**config.mk**
```make
export PLATFORM = asap7
export DESIGN_NAME = jace_vram_arbiter
export DESIGN_NICKNAME = d
export VERILOG_FILES = /design/src/rtl/jace_pkg.sv /design/src/rtl/jace_vid_pipe.sv /design/src/rtl/jace_vram_arbiter.sv
export SDC_FILE = /design/constraint.sdc
export NUM_CORES = 1
export LEC_CHECK = 0
export BUFFER_PORTS_ARGS = -buffer_cell BUFx2_ASAP7_75t_R
export CORE_UTILIZATION = 59
export CORNER = TC
export CTS_CLUSTER_DIAMETER = 50
export DETAILED_ROUTE_END_ITERATION = 10
export PLACE_DENSITY_LB_ADDON = 0.15
export SYNTH_ARGS = -nofsm -noshare
export SYNTH_HDL_FRONTEND = slang
export SYNTH_SLANG_ARGS = --single-unit
```
**constraint.sdc**
```tcl
# times in ps, capacitances in fF
create_clock -name clk -period 680 [get_ports clk]
set_clock_uncertainty 5 [all_clocks]
set_input_delay 34 -clock clk [delete_from_list [all_inputs] [get_ports clk]]
set_output_delay 34 -clock clk [all_outputs]
set_load 3 [all_outputs]
```
**src/rtl/jace_pkg.sv**
```systemverilog
// ---------------------------------------------------------------------------
// jace_pkg
// Shared types and constants for the Jupiter ACE video RAM arbiter.
//   VRAM_AW / VRAM_DW : default RAM geometry (1K x 8)
//   STALL_W           : width of the CPU stall counter
//   cpu_state_t       : CPU access FSM states
//   sat_inc           : saturating increment for the stall counter
// ---------------------------------------------------------------------------
package jace_pkg;

  localparam int VRAM_AW = 10;
  localparam int VRAM_DW = 8;
  localparam int STALL_W = 16;

  typedef enum logic [1:0] {
    C_IDLE = 2'd0,
    C_PEND = 2'd1,
    C_RD   = 2'd2,
    C_DONE = 2'd3
  } cpu_state_t;

  function automatic logic [STALL_W-1:0] sat_inc(input logic [STALL_W-1:0] v);
    return (&v) ? v : v + STALL_W'(1);
  endfunction

endpackage

```
**src/rtl/jace_vid_pipe.sv**
```systemverilog
// ---------------------------------------------------------------------------
// jace_vid_pipe
// Fixed-latency valid pipeline for video fetches.
//   clk, reset_n     : clock, asynchronous active-low reset
//   vid_req          : single-cycle fetch strobe
//   ram_rdata        : RAM read data (valid one cycle after the RAM issue)
//   issue_slot_busy  : the RAM port slot of the next cycle belongs to video
//   vid_issue        : video owns the RAM port in the current cycle
//   vid_data         : fetched byte, valid with vid_valid
//   vid_valid        : one-cycle pulse, three cycles after vid_req
// ---------------------------------------------------------------------------
module jace_vid_pipe
  import jace_pkg::*;
#(
  parameter int DW = VRAM_DW
) (
  input  logic          clk,
  input  logic          reset_n,
  input  logic          vid_req,
  input  logic [DW-1:0] ram_rdata,
  output logic          issue_slot_busy,
  output logic          vid_issue,
  output logic [DW-1:0] vid_data,
  output logic          vid_valid
);

  logic          vld_p0;
  logic          vld_p1;
  logic          vld_p2;
  logic [DW-1:0] data_p2;

  // Video always wins the port, so a request claims the next slot outright.
  assign issue_slot_busy = vid_req;

  always_ff @(posedge clk or negedge reset_n) begin
    if (!reset_n) begin
      vld_p0  <= 1'b0;
      vld_p1  <= 1'b0;
      vld_p2  <= 1'b0;
      data_p2 <= '0;
    end else begin
      // p0: RAM issue cycle
      vld_p0 <= vid_req;
      // p1: RAM read data valid on ram_rdata
      vld_p1 <= vld_p0;
      // p2: registered result presented to the fetcher
      vld_p2 <= vld_p1;
      if (vld_p1) data_p2 <= ram_rdata;
    end
  end

  assign vid_issue = vld_p0;
  assign vid_data  = data_p2;
  assign vid_valid = vld_p2;

endmodule

```
**src/rtl/jace_vram_arbiter.sv**
```systemverilog
// ---------------------------------------------------------------------------
// jace_vram_arbiter
// Shares one single-port video RAM between the Z80 and the video fetcher.
// Video fetches have fixed latency 3; the CPU uses free port cycles and is
// held off through cpu_wait_n.
//   clk, reset_n                     : clk_65 domain, async active-low reset
//   vid_active, vid_req, vid_addr    : video timing / fetch request
//   vid_data, vid_valid              : fetch result
//   cpu_sel, cpu_we, cpu_addr,
//   cpu_wdata                        : CPU access request (level)
//   cpu_rdata, cpu_wait_n            : CPU read data / wait
//   ram_ce, ram_we, ram_addr,
//   ram_wdata, ram_rdata             : RAM primitive port
//   stall_cnt                        : wait cycles of the last completed access
// ---------------------------------------------------------------------------
module jace_vram_arbiter
  import jace_pkg::*;
#(
  parameter int AW              = VRAM_AW,
  parameter int DW              = VRAM_DW,
  parameter bit BLOCK_IN_ACTIVE = 1'b1
) (
  input  logic               clk,
  input  logic               reset_n,
  input  logic               vid_active,
  input  logic               vid_req,
  input  logic [AW-1:0]      vid_addr,
  output logic [DW-1:0]      vid_data,
  output logic               vid_valid,
  input  logic               cpu_sel,
  input  logic               cpu_we,
  input  logic [AW-1:0]      cpu_addr,
  input  logic [DW-1:0]      cpu_wdata,
  output logic [DW-1:0]      cpu_rdata,
  output logic               cpu_wait_n,
  output logic               ram_ce,
  output logic               ram_we,
  output logic [AW-1:0]      ram_addr,
  output logic [DW-1:0]      ram_wdata,
  input  logic [DW-1:0]      ram_rdata,
  output logic [STALL_W-1:0] stall_cnt
);

  logic               issue_slot_busy;
  logic               vid_issue;
  logic               cpu_issue;
  logic               cpu_iss_p0;
  logic               cpu_rd_p1;
  logic [STALL_W-1:0] stall_acc;
  cpu_state_t         state;

  jace_vid_pipe #(.DW(DW)) u_vid_pipe (
    .clk             (clk),
    .reset_n         (reset_n),
    .vid_req         (vid_req),
    .ram_rdata       (ram_rdata),
    .issue_slot_busy (issue_slot_busy),
    .vid_issue       (vid_issue),
    .vid_data        (vid_data),
    .vid_valid       (vid_valid)
  );

  // CPU may take the next port slot only when video has not claimed it and,
  // in authentic mode, the display is outside the active area.
  assign cpu_issue = (state == C_PEND) && cpu_sel && !issue_slot_busy &&
                     !(BLOCK_IN_ACTIVE && vid_active);

  // Combinational so the Z80 sees wait in the same clk_65 cycle it selects;
  // forced high during reset.
  assign cpu_wait_n = ~(reset_n & cpu_sel & (state != C_DONE));

  always_ff @(posedge clk or negedge reset_n) begin
    if (!reset_n) begin
      state      <= C_IDLE;
      ram_ce     <= 1'b0;
      ram_we     <= 1'b0;
      ram_addr   <= '0;
      ram_wdata  <= '0;
      cpu_rdata  <= '0;
      cpu_iss_p0 <= 1'b0;
      cpu_rd_p1  <= 1'b0;
      stall_acc  <= '0;
      stall_cnt  <= '0;
    end else begin
      // p0: RAM port registers, video has priority
      ram_ce <= issue_slot_busy | cpu_issue;
      ram_we <= cpu_issue & cpu_we;
      if (issue_slot_busy) begin
        ram_addr <= vid_addr;
      end else if (cpu_issue) begin
        ram_addr <= cpu_addr;
      end
      if (cpu_issue && cpu_we) ram_wdata <= cpu_wdata;
      cpu_iss_p0 <= cpu_issue;
      // p1: CPU read data valid on ram_rdata
      cpu_rd_p1  <= cpu_iss_p0 & ~ram_we;

      if (!cpu_wait_n) stall_acc <= sat_inc(stall_acc);

      case (state)
        C_IDLE: begin
          if (cpu_sel) begin
            state     <= C_PEND;
            // Restart the count including the selecting cycle itself.
            stall_acc <= STALL_W'(1);
          end
        end
        C_PEND: begin
          if (!cpu_sel) begin
            state <= C_IDLE;
          end else if (cpu_issue) begin
            if (cpu_we) begin
              state     <= C_DONE;
              stall_cnt <= sat_inc(stall_acc);
            end else begin
              state <= C_RD;
            end
          end
        end
        C_RD: begin
          // A deselected read still completes so the RAM sequence stays clean.
          if (cpu_rd_p1) begin
            cpu_rdata <= ram_rdata;
            if (cpu_sel) begin
              state     <= C_DONE;
              stall_cnt <= sat_inc(stall_acc);
            end else begin
              state <= C_IDLE;
            end
          end
        end
        C_DONE: begin
          if (!cpu_sel) state <= C_IDLE;
        end
        default: state <= C_IDLE;
      endcase
    end
  end

  a_one_port_owner: assert property (@(posedge clk) disable iff (!reset_n)
    !(vid_issue && cpu_iss_p0));

endmodule

```
==> results of run 1 <==
[final timing paths]
path / end / cells past startpoint / slack [ps] / from
min in group asynchronous: cpu_rdata[7] / 2 / 22 / reset_n
max in group asynchronous: u_vid_pipe.vid_data[2] / 2 / 597 / reset_n
min reg2reg: u_vid_pipe.vld_p1 / 1 / 34 / u_vid_pipe.vid_issue
max: ram_wdata[2] / 6 / 306 / state[1]
max reg2reg: ram_wdata[2] / 6 / 306 / state[1]
min: state[0] / 3 / 5 / cpu_sel
[area by class of cell]
| class | instances | share of cell area [%] |
|---|---|---|
| inverters | 83 | 5.19 |
| flip-flops and latches | 75 | 40.7 |
| clock buffers | 12 | 1.63 |
| multi-input cells | 206 | 29.4 |
| repair buffers | 145 | 15.1 |
| tie cells | 75 | 4.69 |
| well taps | 70 | 2.92 |
| clock inverters | 3 | 0.354 |
[through the flow]
step | worst slack [ps] | util (%)
floorplan | 378 | -
global placement | 330 | 71.9
detailed placement | 328 | 71.9
CTS | 309 | 77.4
global route | 291 | 77.4
finish | 306 | 77.4
[registers in the layout (all words and copies together) (netlist names)]
name                  flops
u_vid_pipe.vld_p1         1
ram_addr                 10
ram_we                    1
u_vid_pipe.vid_data       8
stall_cnt                16
ram_ce                    1
ram_wdata                 8
cpu_rdata                 8
u_vid_pipe.vid_valid      1
cpu_iss_p0                1
state                     2
cpu_rd_p1                 1
u_vid_pipe.vid_issue      1
stall_acc                16
[worst max-delay path, delay by kind of cell, from the launching register on]
family	cells	cell delay [ps]
AO/OA/AOI/OAI	1	21
buffers and inverters	1	18
flip-flops	1	91
AND/OR/NAND/NOR	4	233
[report_power, final]
part / internal [mW] / switching (mW) / total (mW)
clock network: 0.0290 / 0.0448 / 0.0738
logic: 0.0556 / 0.0635 / 0.119
registers: 0.132 / 0.0154 / 0.148
[synth_stat cells, types with 2 or more instances]
master                   count
AND2x2_ASAP7_75t_R          16
AND3x1_ASAP7_75t_R          15
AO21x1_ASAP7_75t_R          56
AO22x1_ASAP7_75t_R           3
AO22x2_ASAP7_75t_R           7
AOI21x1_ASAP7_75t_R          2
AOI22x1_ASAP7_75t_R          6
BUFx2_ASAP7_75t_R           13
BUFx3_ASAP7_75t_R            4
BUFx6f_ASAP7_75t_R           2
DFFASRHQNx1_ASAP7_75t_R     75
INVx1_ASAP7_75t_R           83
NAND2x1_ASAP7_75t_R         21
NOR2x1_ASAP7_75t_R           4
NOR2x2_ASAP7_75t_R           2
OA211x2_ASAP7_75t_R          3
OA21x2_ASAP7_75t_R          21
OAI21x1_ASAP7_75t_R          4
OR2x2_ASAP7_75t_R           12
OR3x1_ASAP7_75t_R           13
OR4x1_ASAP7_75t_R            2
OR4x2_ASAP7_75t_R            2
OR5x1_ASAP7_75t_R            4
XNOR2x2_ASAP7_75t_R          5
[metal layers]
metal,vias to the layer above,part of all wire (%),GRT usage [%]
M7,-,0,0
M6,0,0,0
M5,0,4.9,3.82
M4,59,12,3.80
M3,304,51,21.1
M2,2177,33,21.0
M1,1575,-,-
[cells by family after synthesis]
logic type,count (synthesis)
DFF,75
adders and majority gates,1
AOI/OAI and AO/OA,105
buffers and inverters,102
xor gates and xnor gates,7
and+or+nand+nor,93
other,1
[repair_timing]
item	4_1_cts	5_1_grt
hold endpoints to repair	37	5
hold buffers	48	1
endpoints found under the setup margin	0	0
==> qor.txt, run 1 <==
=============================================================================
Peak Freq ......................................................     2670 MHz
Count of input and output buffers ..............................           95
Violation count after the first detailed-route iteration .......          129
Register area ..................................................     28.4 µm²
Cell row count .................................................           35
Final standard cell area without fillers .......................     69.9 µm²
Measured slew at the worst slew-check pin ......................       225 ps
Number of buffers added for setup after CTS ....................            0
Largest net degree at the start of global routing ..............           78
Flops & latches, synth .........................................           75
Drt pass-1 iters ...............................................            4
Die footprint ..................................................      134 µm²
Total congestion overflow after global routing .................            0
Cell-by-cell trace of the critical path ........................ NAND2x1 -> OR3x1 -> NOR2x1 -> AND3x1 -> BUFx2 -> AO21x1
Data arrival time at the worst-slack endpoint ..................       430 ps
Antenna diodes .................................................            0
Clk Latency, worst-skew pair ...................................        65 ps
Final Non-Filler Cells .........................................          669
Post-DP HPWL ...................................................       741 µm
Clock-pin slew on the worst setup and hold paths ...............        35 ps
Overall track demand over capacity in global routing ...........        10.1%
CTS tree .......................................................         done
Simple-gate portion of the synthesized area ....................        15.8%
Max-cap violations .............................................            0
Top-Level Pins .................................................           96
Outcome ........................................................ complete, no violations
Critical path class ............................................ flop to flop
Setup violation total in the final timing report ...............            0
Total core area ................................................     90.3 µm²
Final layout net count .........................................          637
Leading area contributor after synthesis ....................... DFFASRHQNx1_ASAP7_75t_R
Total detailed-routing wirelength ..............................      1.08 mm
Number of buffers between clock root and the deepest sink ......            2
Power per Cell Area ............................................  4870 nW/µm²
Cell Count Post-Placement ......................................          605
LEAKAGE ........................................................      49.1 nW
Syn_area_per_cell ..............................................    0.141 µm²
Cts bufs inserted ..............................................            9
Crit start category ............................................         flop
Detail Route Antenna Nets ......................................            0
Number of fillers in the final layout ..........................          445
Delay contributed by the slowest stage of the critical path ....        96 ps
Post-CTS sizing ................................................            0
Fin crit period ................................................       374 ps
Clock sink count ...............................................           75
DRC errors left ................................................            0
Xor and xnor fraction of the mapped netlist area ...............        2.10%
Final worst path period share ..................................        55.1%
Fraction of the mapped netlist area in compound gates ..........        19.8%
Worst min-delay path category .................................. input pin to flop
Via total after detailed routing ...............................         4115
Area used by multi-input combinational logic ...................     20.6 µm²
Area added between synthesis and finish ........................        28.8%
Setup repair after global routing missed its margin ............           no
Number of distinct library cells after synthesis ...............           33
Hold slack final ...............................................      5.42 ps
Portion of the post-synthesis area used by sequential elements .        52.4%
Critical path fanouts, max .....................................           22
Cell count after synthesis .....................................          384
Mapped cell area ...............................................     54.3 µm²
Post-placement cell area .......................................     65.0 µm²
Detailed-routed wire length on M4 ..............................       126 µm
Async set or reset register ratio after synthesis ..............         100%
Area share of the largest cell type after synthesis ............        52.4%
Routed M3 length ...............................................       546 µm
Setup crit end kind ............................................         flop
Warning count from the yosys run ...............................            1
Worst rel slew slack ...........................................        29.6%
Die Height .....................................................      11.6 µm
Crit path max-delay cell type .................................. OR3x1_ASAP7_75t_R
Number of levels in the clock H-tree ...........................            3
Floorplan die width ............................................      11.6 µm
Total design power .............................................     0.340 mW
Clk root buf ................................................... BUFx2_ASAP7_75t_R
Vias in the first global route .................................         3941
Wire length of the first global-routing pass ...................      1.77 mm
Vias/cell ......................................................         6.15
Final weighted congestion in routability-driven placement ......        0.541
Synthesized-area fraction occupied by adder cells ..............       0.242%
Highest ir drop seen on vdd ....................................      1580 µV
Wl on M2 .......................................................       355 µm
Setup TNS Final ................................................         0 ps
Commonest cells after routing, fill and taps aside ............. 154 x BUFx2_ASAP7_75t_R, 83 x INVx1_ASAP7_75t_R, 75 x DFFASRHQNx1_ASAP7_75t_R, 75 x TIEHIx1_ASAP7_75t_R, 56 x AO21x1_ASAP7_75t_R
Leading register cell type out of synthesis .................... DFFASRHQNx1_ASAP7_75t_R
Proportion of layout cells with a drive suffix above 1 .........        38.7%
Dominant combinational cell family by area after synthesis ..... compound AO/OA/AOI/OAI gates
Number of hold violations in the final report ..................            0
Mean routed wirelength per cell ................................      1.62 µm
Number of slew-limit violations in the final report ............            0
Data required time at the worst endpoint .......................       736 ps
Most common library cell in the layout ignoring fill and taps .. BUFx2_ASAP7_75t_R
Ranking of synthesized cells by area ........................... DFFASRHQNx1_ASAP7_75t_R 52%, AO21x1_ASAP7_75t_R 9.0%, INVx1_ASAP7_75t_R 6.7%
Effective utilization at floorplan .............................        60.1%
=============================================================================
Note: power is estimated with default switching activity, not from simulation.
==> run 2: changes to the inputs <==
Settings changed: CORE_UTILIZATION 59 to 50.
Clock period 680 ps to 302 ps, I/O delays scaled along.
==> qor.txt, run 2 (synthesis gave the netlist of run 1 again) <==
============================================================================
Number of levels in the clock H-tree ..........................            3   unchanged
Detail Route Antenna Nets .....................................            0   unchanged
Clk Latency, worst-skew pair ..................................        65 ps   about the same
Cell row count ................................................           38   was 35
Proportion of layout cells with a drive suffix above 1 ........        45.3%   was 38.7%
Total design power ............................................     0.807 mW   was 0.340 mW
Effective utilization at floorplan ............................        51.0%   was 60.1%
Post-DP HPWL ..................................................       792 µm   was 741 µm
LEAKAGE .......................................................      57.8 nW   was 49.1 nW
Mean routed wirelength per cell ...............................      1.58 µm   was 1.62 µm
Hold slack final ..............................................      3.29 ps   was 5.42 ps
Worst rel slew slack ..........................................        53.3%   was 29.6%
Outcome ....................................................... complete, no violations   unchanged
Final Non-Filler Cells ........................................          749   was 669
Measured slew at the worst slew-check pin .....................       150 ps   was 225 ps
Floorplan die width ...........................................      12.4 µm   was 11.6 µm
Max-cap violations ............................................            0   unchanged
M2 demand-to-capacity share in global routing .................        20.4%   was 21.0%
Power per Cell Area ........................................... 10600 nW/µm²   was 4870 nW/µm²
M3 routing resource usage after global routing ................        20.7%   was 21.1%
Data arrival time at the worst-slack endpoint .................       340 ps   was 430 ps
Clk root buf .................................................. BUFx2_ASAP7_75t_R   unchanged
Vias/cell .....................................................         5.92   was 6.15
Commonest cells after routing, fill and taps aside ............ 200 x BUFx2_ASAP7_75t_R, 83 x INVx1_ASAP7_75t_R, 75 x DFFASRHQNx1_ASAP7_75t_R, 75 x TIEHIx1_ASAP7_75t_R, 56 x AO21x1_ASAP7_75t_R   was 154 x BUFx2_ASAP7_75t_R, 83 x INVx1_ASAP7_75t_R, 75 x DFFASRHQNx1_ASAP7_75t_R, 75 x TIEHIx1_ASAP7_75t_R, 56 x AO21x1_ASAP7_75t_R
Number of slew-limit violations in the final report ...........            0   unchanged
Peak Freq .....................................................     3390 MHz   was 2670 MHz
Total detailed-routing wirelength .............................      1.19 mm   was 1.08 mm
Worst min-delay path category ................................. input pin to flop   unchanged
Antenna diodes ................................................            0   unchanged
Total congestion overflow after global routing ................            0   unchanged
Top Registers ................................................. stall_acc x16, stall_cnt x16, ram_addr x10   unchanged
Top Usage Layer GRT ...........................................           M3   unchanged
Total core area ...............................................      106 µm²   was 90.3 µm²
Area added between synthesis and finish .......................        40.2%   was 28.8%
Wire length of the first global-routing pass ..................      1.96 mm   was 1.77 mm
HP Start ......................................................   vid_active   was cpu_sel
Crit start category ...........................................         flop   unchanged
Critical path fanouts, max ....................................           21   was 22
Clock-pin slew on the worst setup and hold paths ..............        38 ps   was 35 ps
Overall track demand over capacity in global routing ..........        9.77%   was 10.1%
Final weighted congestion in routability-driven placement .....        0.532   was 0.541
Fin crit period ...............................................       295 ps   was 374 ps
Data required time at the worst endpoint ......................       347 ps   was 736 ps
Drt pass-1 iters ..............................................            4   unchanged
Vias in the first global route ................................         4436   was 3941
Violation count after the first detailed-route iteration ......          104   was 129
Number of buffers between clock root and the deepest sink .....            2   unchanged
Top-Level Pins ................................................           96   unchanged
Setup crit end kind ...........................................         flop   unchanged
Highest ir drop seen on vdd ...................................      4960 µV   was 1580 µV
Origin of the critical flop-to-flop path ......................     state[0]   was state[1]
Number of fillers in the final layout .........................          589   was 445
GR Util M4 ....................................................        3.87%   was 3.80%
Die footprint .................................................      154 µm²   was 134 µm²
Die Height ....................................................      12.4 µm   was 11.6 µm
Final worst path period share .................................        97.6%   was 55.1%
Number of hold violations in the final report .................            0   unchanged
Most common library cell in the layout ignoring fill and taps . BUFx2_ASAP7_75t_R   unchanged
Setup TNS Final ...............................................         0 ps   unchanged
Critical Path Start ...........................................     state[0]   was state[1]
Via total after detailed routing ..............................         4436   was 4115
Cts bufs inserted .............................................            9   unchanged
CTS tree ......................................................         done   unchanged
Final standard cell area without fillers ......................     76.1 µm²   was 69.9 µm²
Critical path class ........................................... flop to flop   unchanged
Final layout net count ........................................          710   was 637
Largest net degree at the start of global routing .............           51   was 78
Clock sink count ..............................................           75   unchanged
Post-placement cell area ......................................     67.1 µm²   was 65.0 µm²
Setup violation total in the final timing report ..............            0   unchanged
DRC errors left ...............................................            0   unchanged
Cell Count Post-Placement .....................................          633   was 605
Count of input and output buffers .............................           95   unchanged
============================================================================
[run 2: layer usage]
| layer | vias up | routed length, µm |
|---|---|---|
| M5 | 0 | 45 |
| M1 | 1724 | - |
| M6 | 0 | 0 |
| M3 | 307 | 606 |
| M2 | 2343 | 404 |
| M4 | 62 | 128 |
| M7 | - | 0 |
[run 2: critical path, stage by stage, from the launching register on]
cell	delay, ps
DFFASRHQNx1_ASAP7_75t_R	81
BUFx3_ASAP7_75t_R	31
OR3x1_ASAP7_75t_R	34
BUFx3_ASAP7_75t_R	39
NAND2x1_ASAP7_75t_R	20
AO21x1_ASAP7_75t_R	22
OA21x2_ASAP7_75t_R	22
BUFx2_ASAP7_75t_R	18
[run 2: timing repair]
item,CTS,global route
hold endpoints to repair,119,4
setup buffers,0,4
gates resized for setup,0,1
hold buffers,92,3
setup endpoints to repair,0,28
[run 2: power breakdown]
group / switching [mW] / leakage (nW) / total (mW) / internal [mW]
Sequential: 0.0297 / 12.3 / 0.327 / 0.298
Combinational: 0.155 / 43.8 / 0.303 / 0.148
Clock: 0.103 / 1.72 / 0.177 / 0.0732
Total: 0.288 / 57.8 / 0.807 / 0.519
[run 2: area by class of cell]
| class | instances | area (µm²) | area share, % |
|---|---|---|---|
| timing repair buffer | 217 | 16.3 | 21.5 |
| inverter | 83 | 3.63 | 4.77 |
| clock buffer | 13 | 1.28 | 1.69 |
| sequential | 75 | 28.4 | 37.4 |
| tap | 76 | 2.22 | 2.91 |
| clock inverter | 3 | 0.233 | 0.307 |
| multi-input combinational | 207 | 20.7 | 27.2 |
| tie | 75 | 3.28 | 4.31 |
[run 2: path summary, 6_finish.rpt]
| kind | end | slack [ps] | cells after the start |
|---|---|---|---|
| min in group asynchronous | stall_acc[13] | 17 | 5 |
| worst min-delay path | cpu_iss_p0 | 3 | 4 |
| worst max-delay path | ram_addr[9] | 7 | 7 |
| worst max register to register | ram_addr[9] | 7 | 7 |
| worst min register to register | u_vid_pipe.vld_p1 | 39 | 1 |
| max in group asynchronous | u_vid_pipe.vid_data[2] | 231 | 4 |
[run 2: stage by stage]
stage / utilization (%) / worst slack [ps]
6_report: 71.5 / 7.25
2_1_floorplan: - / 0.209
4_1_cts: 70.8 / 4.03
3_5_place_dp: 63.1 / 10.6
3_3_place_gp: 63.1 / 13.1
5_1_grt: 71.5 / -0.585
==> run 3: changes to the inputs <==
Clock period 302 ps to 250 ps, I/O delays scaled along.
==> qor.txt, run 3 (synthesis gave the netlist of run 1 again) <==
============================================================================
Floorplan die width ...........................................      12.4 µm   unchanged
Number of slew-limit violations in the final report ...........            0   unchanged
Post-placement cell area ......................................     69.1 µm²   was 67.1 µm²
Share of total power consumed by net switching ................        35.3%   was 35.7%
Crit path max-delay cell type ................................. DFFASRHQNx1_ASAP7_75t_R   unchanged
Comb pwr share ................................................        38.3%   was 37.6%
Clock sink count ..............................................           75   unchanged
Number of fillers in the final layout .........................          502   was 589
Clock-pin slew on the worst setup and hold paths ..............        36 ps   was 38 ps
Final standard cell area without fillers ......................     80.1 µm²   was 76.1 µm²
Count of input and output buffers .............................           95   unchanged
Commonest cells after routing, fill and taps aside ............ 199 x BUFx2_ASAP7_75t_R, 81 x INVx1_ASAP7_75t_R, 75 x DFFASRHQNx1_ASAP7_75t_R, 75 x TIEHIx1_ASAP7_75t_R, 56 x AO21x1_ASAP7_75t_R   was 200 x BUFx2_ASAP7_75t_R, 83 x INVx1_ASAP7_75t_R, 75 x DFFASRHQNx1_ASAP7_75t_R, 75 x TIEHIx1_ASAP7_75t_R, 56 x AO21x1_ASAP7_75t_R
Clk root buf .................................................. BUFx2_ASAP7_75t_R   unchanged
Total detailed-routing wirelength .............................      1.26 mm   was 1.19 mm
Number of levels in the clock H-tree ..........................            3   unchanged
Mean routed wirelength per cell ...............................      1.62 µm   was 1.58 µm
Die Height ....................................................      12.4 µm   unchanged
Hold slack final ..............................................     -3.29 ps   was 3.29 ps
Post-Place Worst Slack ........................................     -30.8 ps   was 10.6 ps
Top-Level Pins ................................................           96   unchanged
Top Registers ................................................. stall_acc x16, stall_cnt x16, ram_addr x10   unchanged
Post-DP HPWL ..................................................       808 µm   was 792 µm
Violation count after the first detailed-route iteration ......          120   was 104
Drt pass-1 iters ..............................................            4   unchanged
Failing checks ................................................ hold timing, setup timing
Final worst path period share .................................         114%   was 97.6%
Die footprint .................................................      154 µm²   unchanged
Vias in the first global route ................................         4495   was 4436
Peak Freq .....................................................     3520 MHz   was 3390 MHz
Final Non-Filler Cells ........................................          776   was 749
Measured slew at the worst slew-check pin .....................       162 ps   was 150 ps
Number of buffers between clock root and the deepest sink .....            2   unchanged
Via total after detailed routing ..............................         4577   was 4436
Power per Cell Area ........................................... 12200 nW/µm²   was 10600 nW/µm²
Top delay family on crit path ................................. simple AND/OR/NAND/NOR gates   was buffers and inverters
Area added between synthesis and finish .......................        47.5%   was 40.2%
Final worst setup slack .......................................     -34.1 ps   was 7.25 ps
Setup repair after global routing missed its margin ...........          yes
Outcome ....................................................... complete, but fails checks   was complete, no violations
Worst rel slew slack ..........................................        49.2%   was 53.3%
Max-cap violations ............................................            0   unchanged
Proportion of layout cells with a drive suffix above 1 ........        49.7%   was 45.3%
Worst Path Buf+Inv ............................................            1   was 3
LEAKAGE .......................................................      65.3 nW   was 57.8 nW
Largest net degree at the start of global routing .............           76   was 51
Number of hold violations in the final report .................            1   was 0
Worst min-delay path category ................................. input pin to asynchronous set/reset pin   was input pin to flop
Effective utilization at floorplan ............................        51.0%   unchanged
Setup TNS Final ...............................................     -1101 ps   was 0 ps
CTS tree ......................................................         done   unchanged
Cell-by-cell trace of the critical path ....................... OR5x1 -> OR4x2 -> BUFx6f -> OAI21x1 -> OR2x2 -> OA21x2   was BUFx3 -> OR3x1 -> BUFx3 -> NAND2x1 -> AO21x1 -> OA21x2 -> BUFx2
Data arrival time at the worst-slack endpoint .................       327 ps   was 340 ps
Antenna diodes ................................................            0   unchanged
Cell row count ................................................           38   unchanged
Highest ir drop seen on vdd ...................................      6610 µV   was 4960 µV
Clk Latency, worst-skew pair ..................................        65 ps   about the same
Cell Count Post-Placement .....................................          651   was 633
Wire length of the first global-routing pass ..................      2.05 mm   was 1.96 mm
Final layout net count ........................................          738   was 710
Critical path class ........................................... flop to flop   unchanged
DRC errors left ...............................................            0   unchanged
Cell Int Power ................................................     0.632 mW   was 0.519 mW
Total design power ............................................     0.977 mW   was 0.807 mW
Clock share of power ..........................................        21.1%   was 21.9%
Vias/cell .....................................................         5.90   was 5.92
Crit start category ...........................................         flop   unchanged
Flop pwr share ................................................        40.6%   about the same
Final weighted congestion in routability-driven placement .....        0.542   was 0.532
Overall track demand over capacity in global routing ..........        10.2%   was 9.77%
Core utilization of the finished layout .......................        75.3%   was 71.5%
Total core area ...............................................      106 µm²   unchanged
Detail Route Antenna Nets .....................................            0   unchanged
Delay contributed by the slowest stage of the critical path ...        66 ps   was 81 ps
Fin crit period ...............................................       284 ps   was 295 ps
Setup violation total in the final timing report ..............           52   was 0
Cts bufs inserted .............................................            9   unchanged
Most common library cell in the layout ignoring fill and taps . BUFx2_ASAP7_75t_R   unchanged
Data required time at the worst endpoint ......................       293 ps   was 347 ps
Critical path fanouts, max ....................................            4   was 21
Net switching power ...........................................     0.345 mW   was 0.288 mW
Total congestion overflow after global routing ................            0   unchanged
Setup crit end kind ...........................................         flop   unchanged
============================================================================
[run 3: power groups by stage]
stage | Sequential (mW) | Clock, mW | Combinational, mW
4_1_cts | 0.396 | 0.207 | 0.370
6_report | 0.397 | 0.206 | 0.374
5_1_grt | 0.401 | 0.218 | 0.393
2_1_floorplan | 0.402 | 0 | 0.222
3_5_place_dp | 0.405 | 0 | 0.336
3_3_place_gp | 0.405 | 0 | 0.333
[run 3: path summary, 6_finish.rpt]
check                               endpoint            startpoint  cells past startpoint  slack [ps]
max                             stall_cnt[0]          stall_acc[2]                      6         -34
min                             stall_cnt[2]               reset_n                      4          -3
max reg2reg                     stall_cnt[0]          stall_acc[2]                      6         -34
min reg2reg                u_vid_pipe.vld_p1  u_vid_pipe.vid_issue                      1          40
max in group asynchronous       ram_wdata[4]               reset_n                      4         185
min in group clk                ram_wdata[0]          cpu_wdata[0]                      5           3
[run 3: routing by layer]
metal	wire, µm	share of wire [%]	up-vias	global-route usage, %
M1	-	-	1780	-
M6	3	0.24	0	0
M2	423	34	2421	21.5
M3	649	52	303	21.9
M4	125	9.9	71	3.05
M7	0	0	-	0
M5	56	4.5	2	3.48
[run 3: area by class of cell]
type / instances / area [µm²] / share of cell area [%]
Tap cell: 76 / 2.22 / 2.77
Inverter: 83 / 3.67 / 4.59
Clock buffer: 14 / 1.36 / 1.69
Sequential cell: 75 / 28.4 / 35.5
Timing Repair Buffer: 244 / 19.5 / 24.4
Tie cell: 75 / 3.28 / 4.10
Clock inverter: 1 / 0.0729 / 0.0910
Multi-Input combinational cell: 208 / 21.5 / 26.9
[run 3: what timing repair did]
action	CTS	global route
endpoints found under the hold margin	117	6
setup endpoints to repair	51	59
pin swaps	24	7
gates cloned	4	0
setup buffers	9	3
hold buffers	88	6
resized for setup	18	10
[run 3: worst register-to-register path, delay by kind of cell, from the launching register on]
family,cells,stage delay (ps)
compound gates,2,35
buf+inv,1,27
flops,1,66
simple gates,3,135
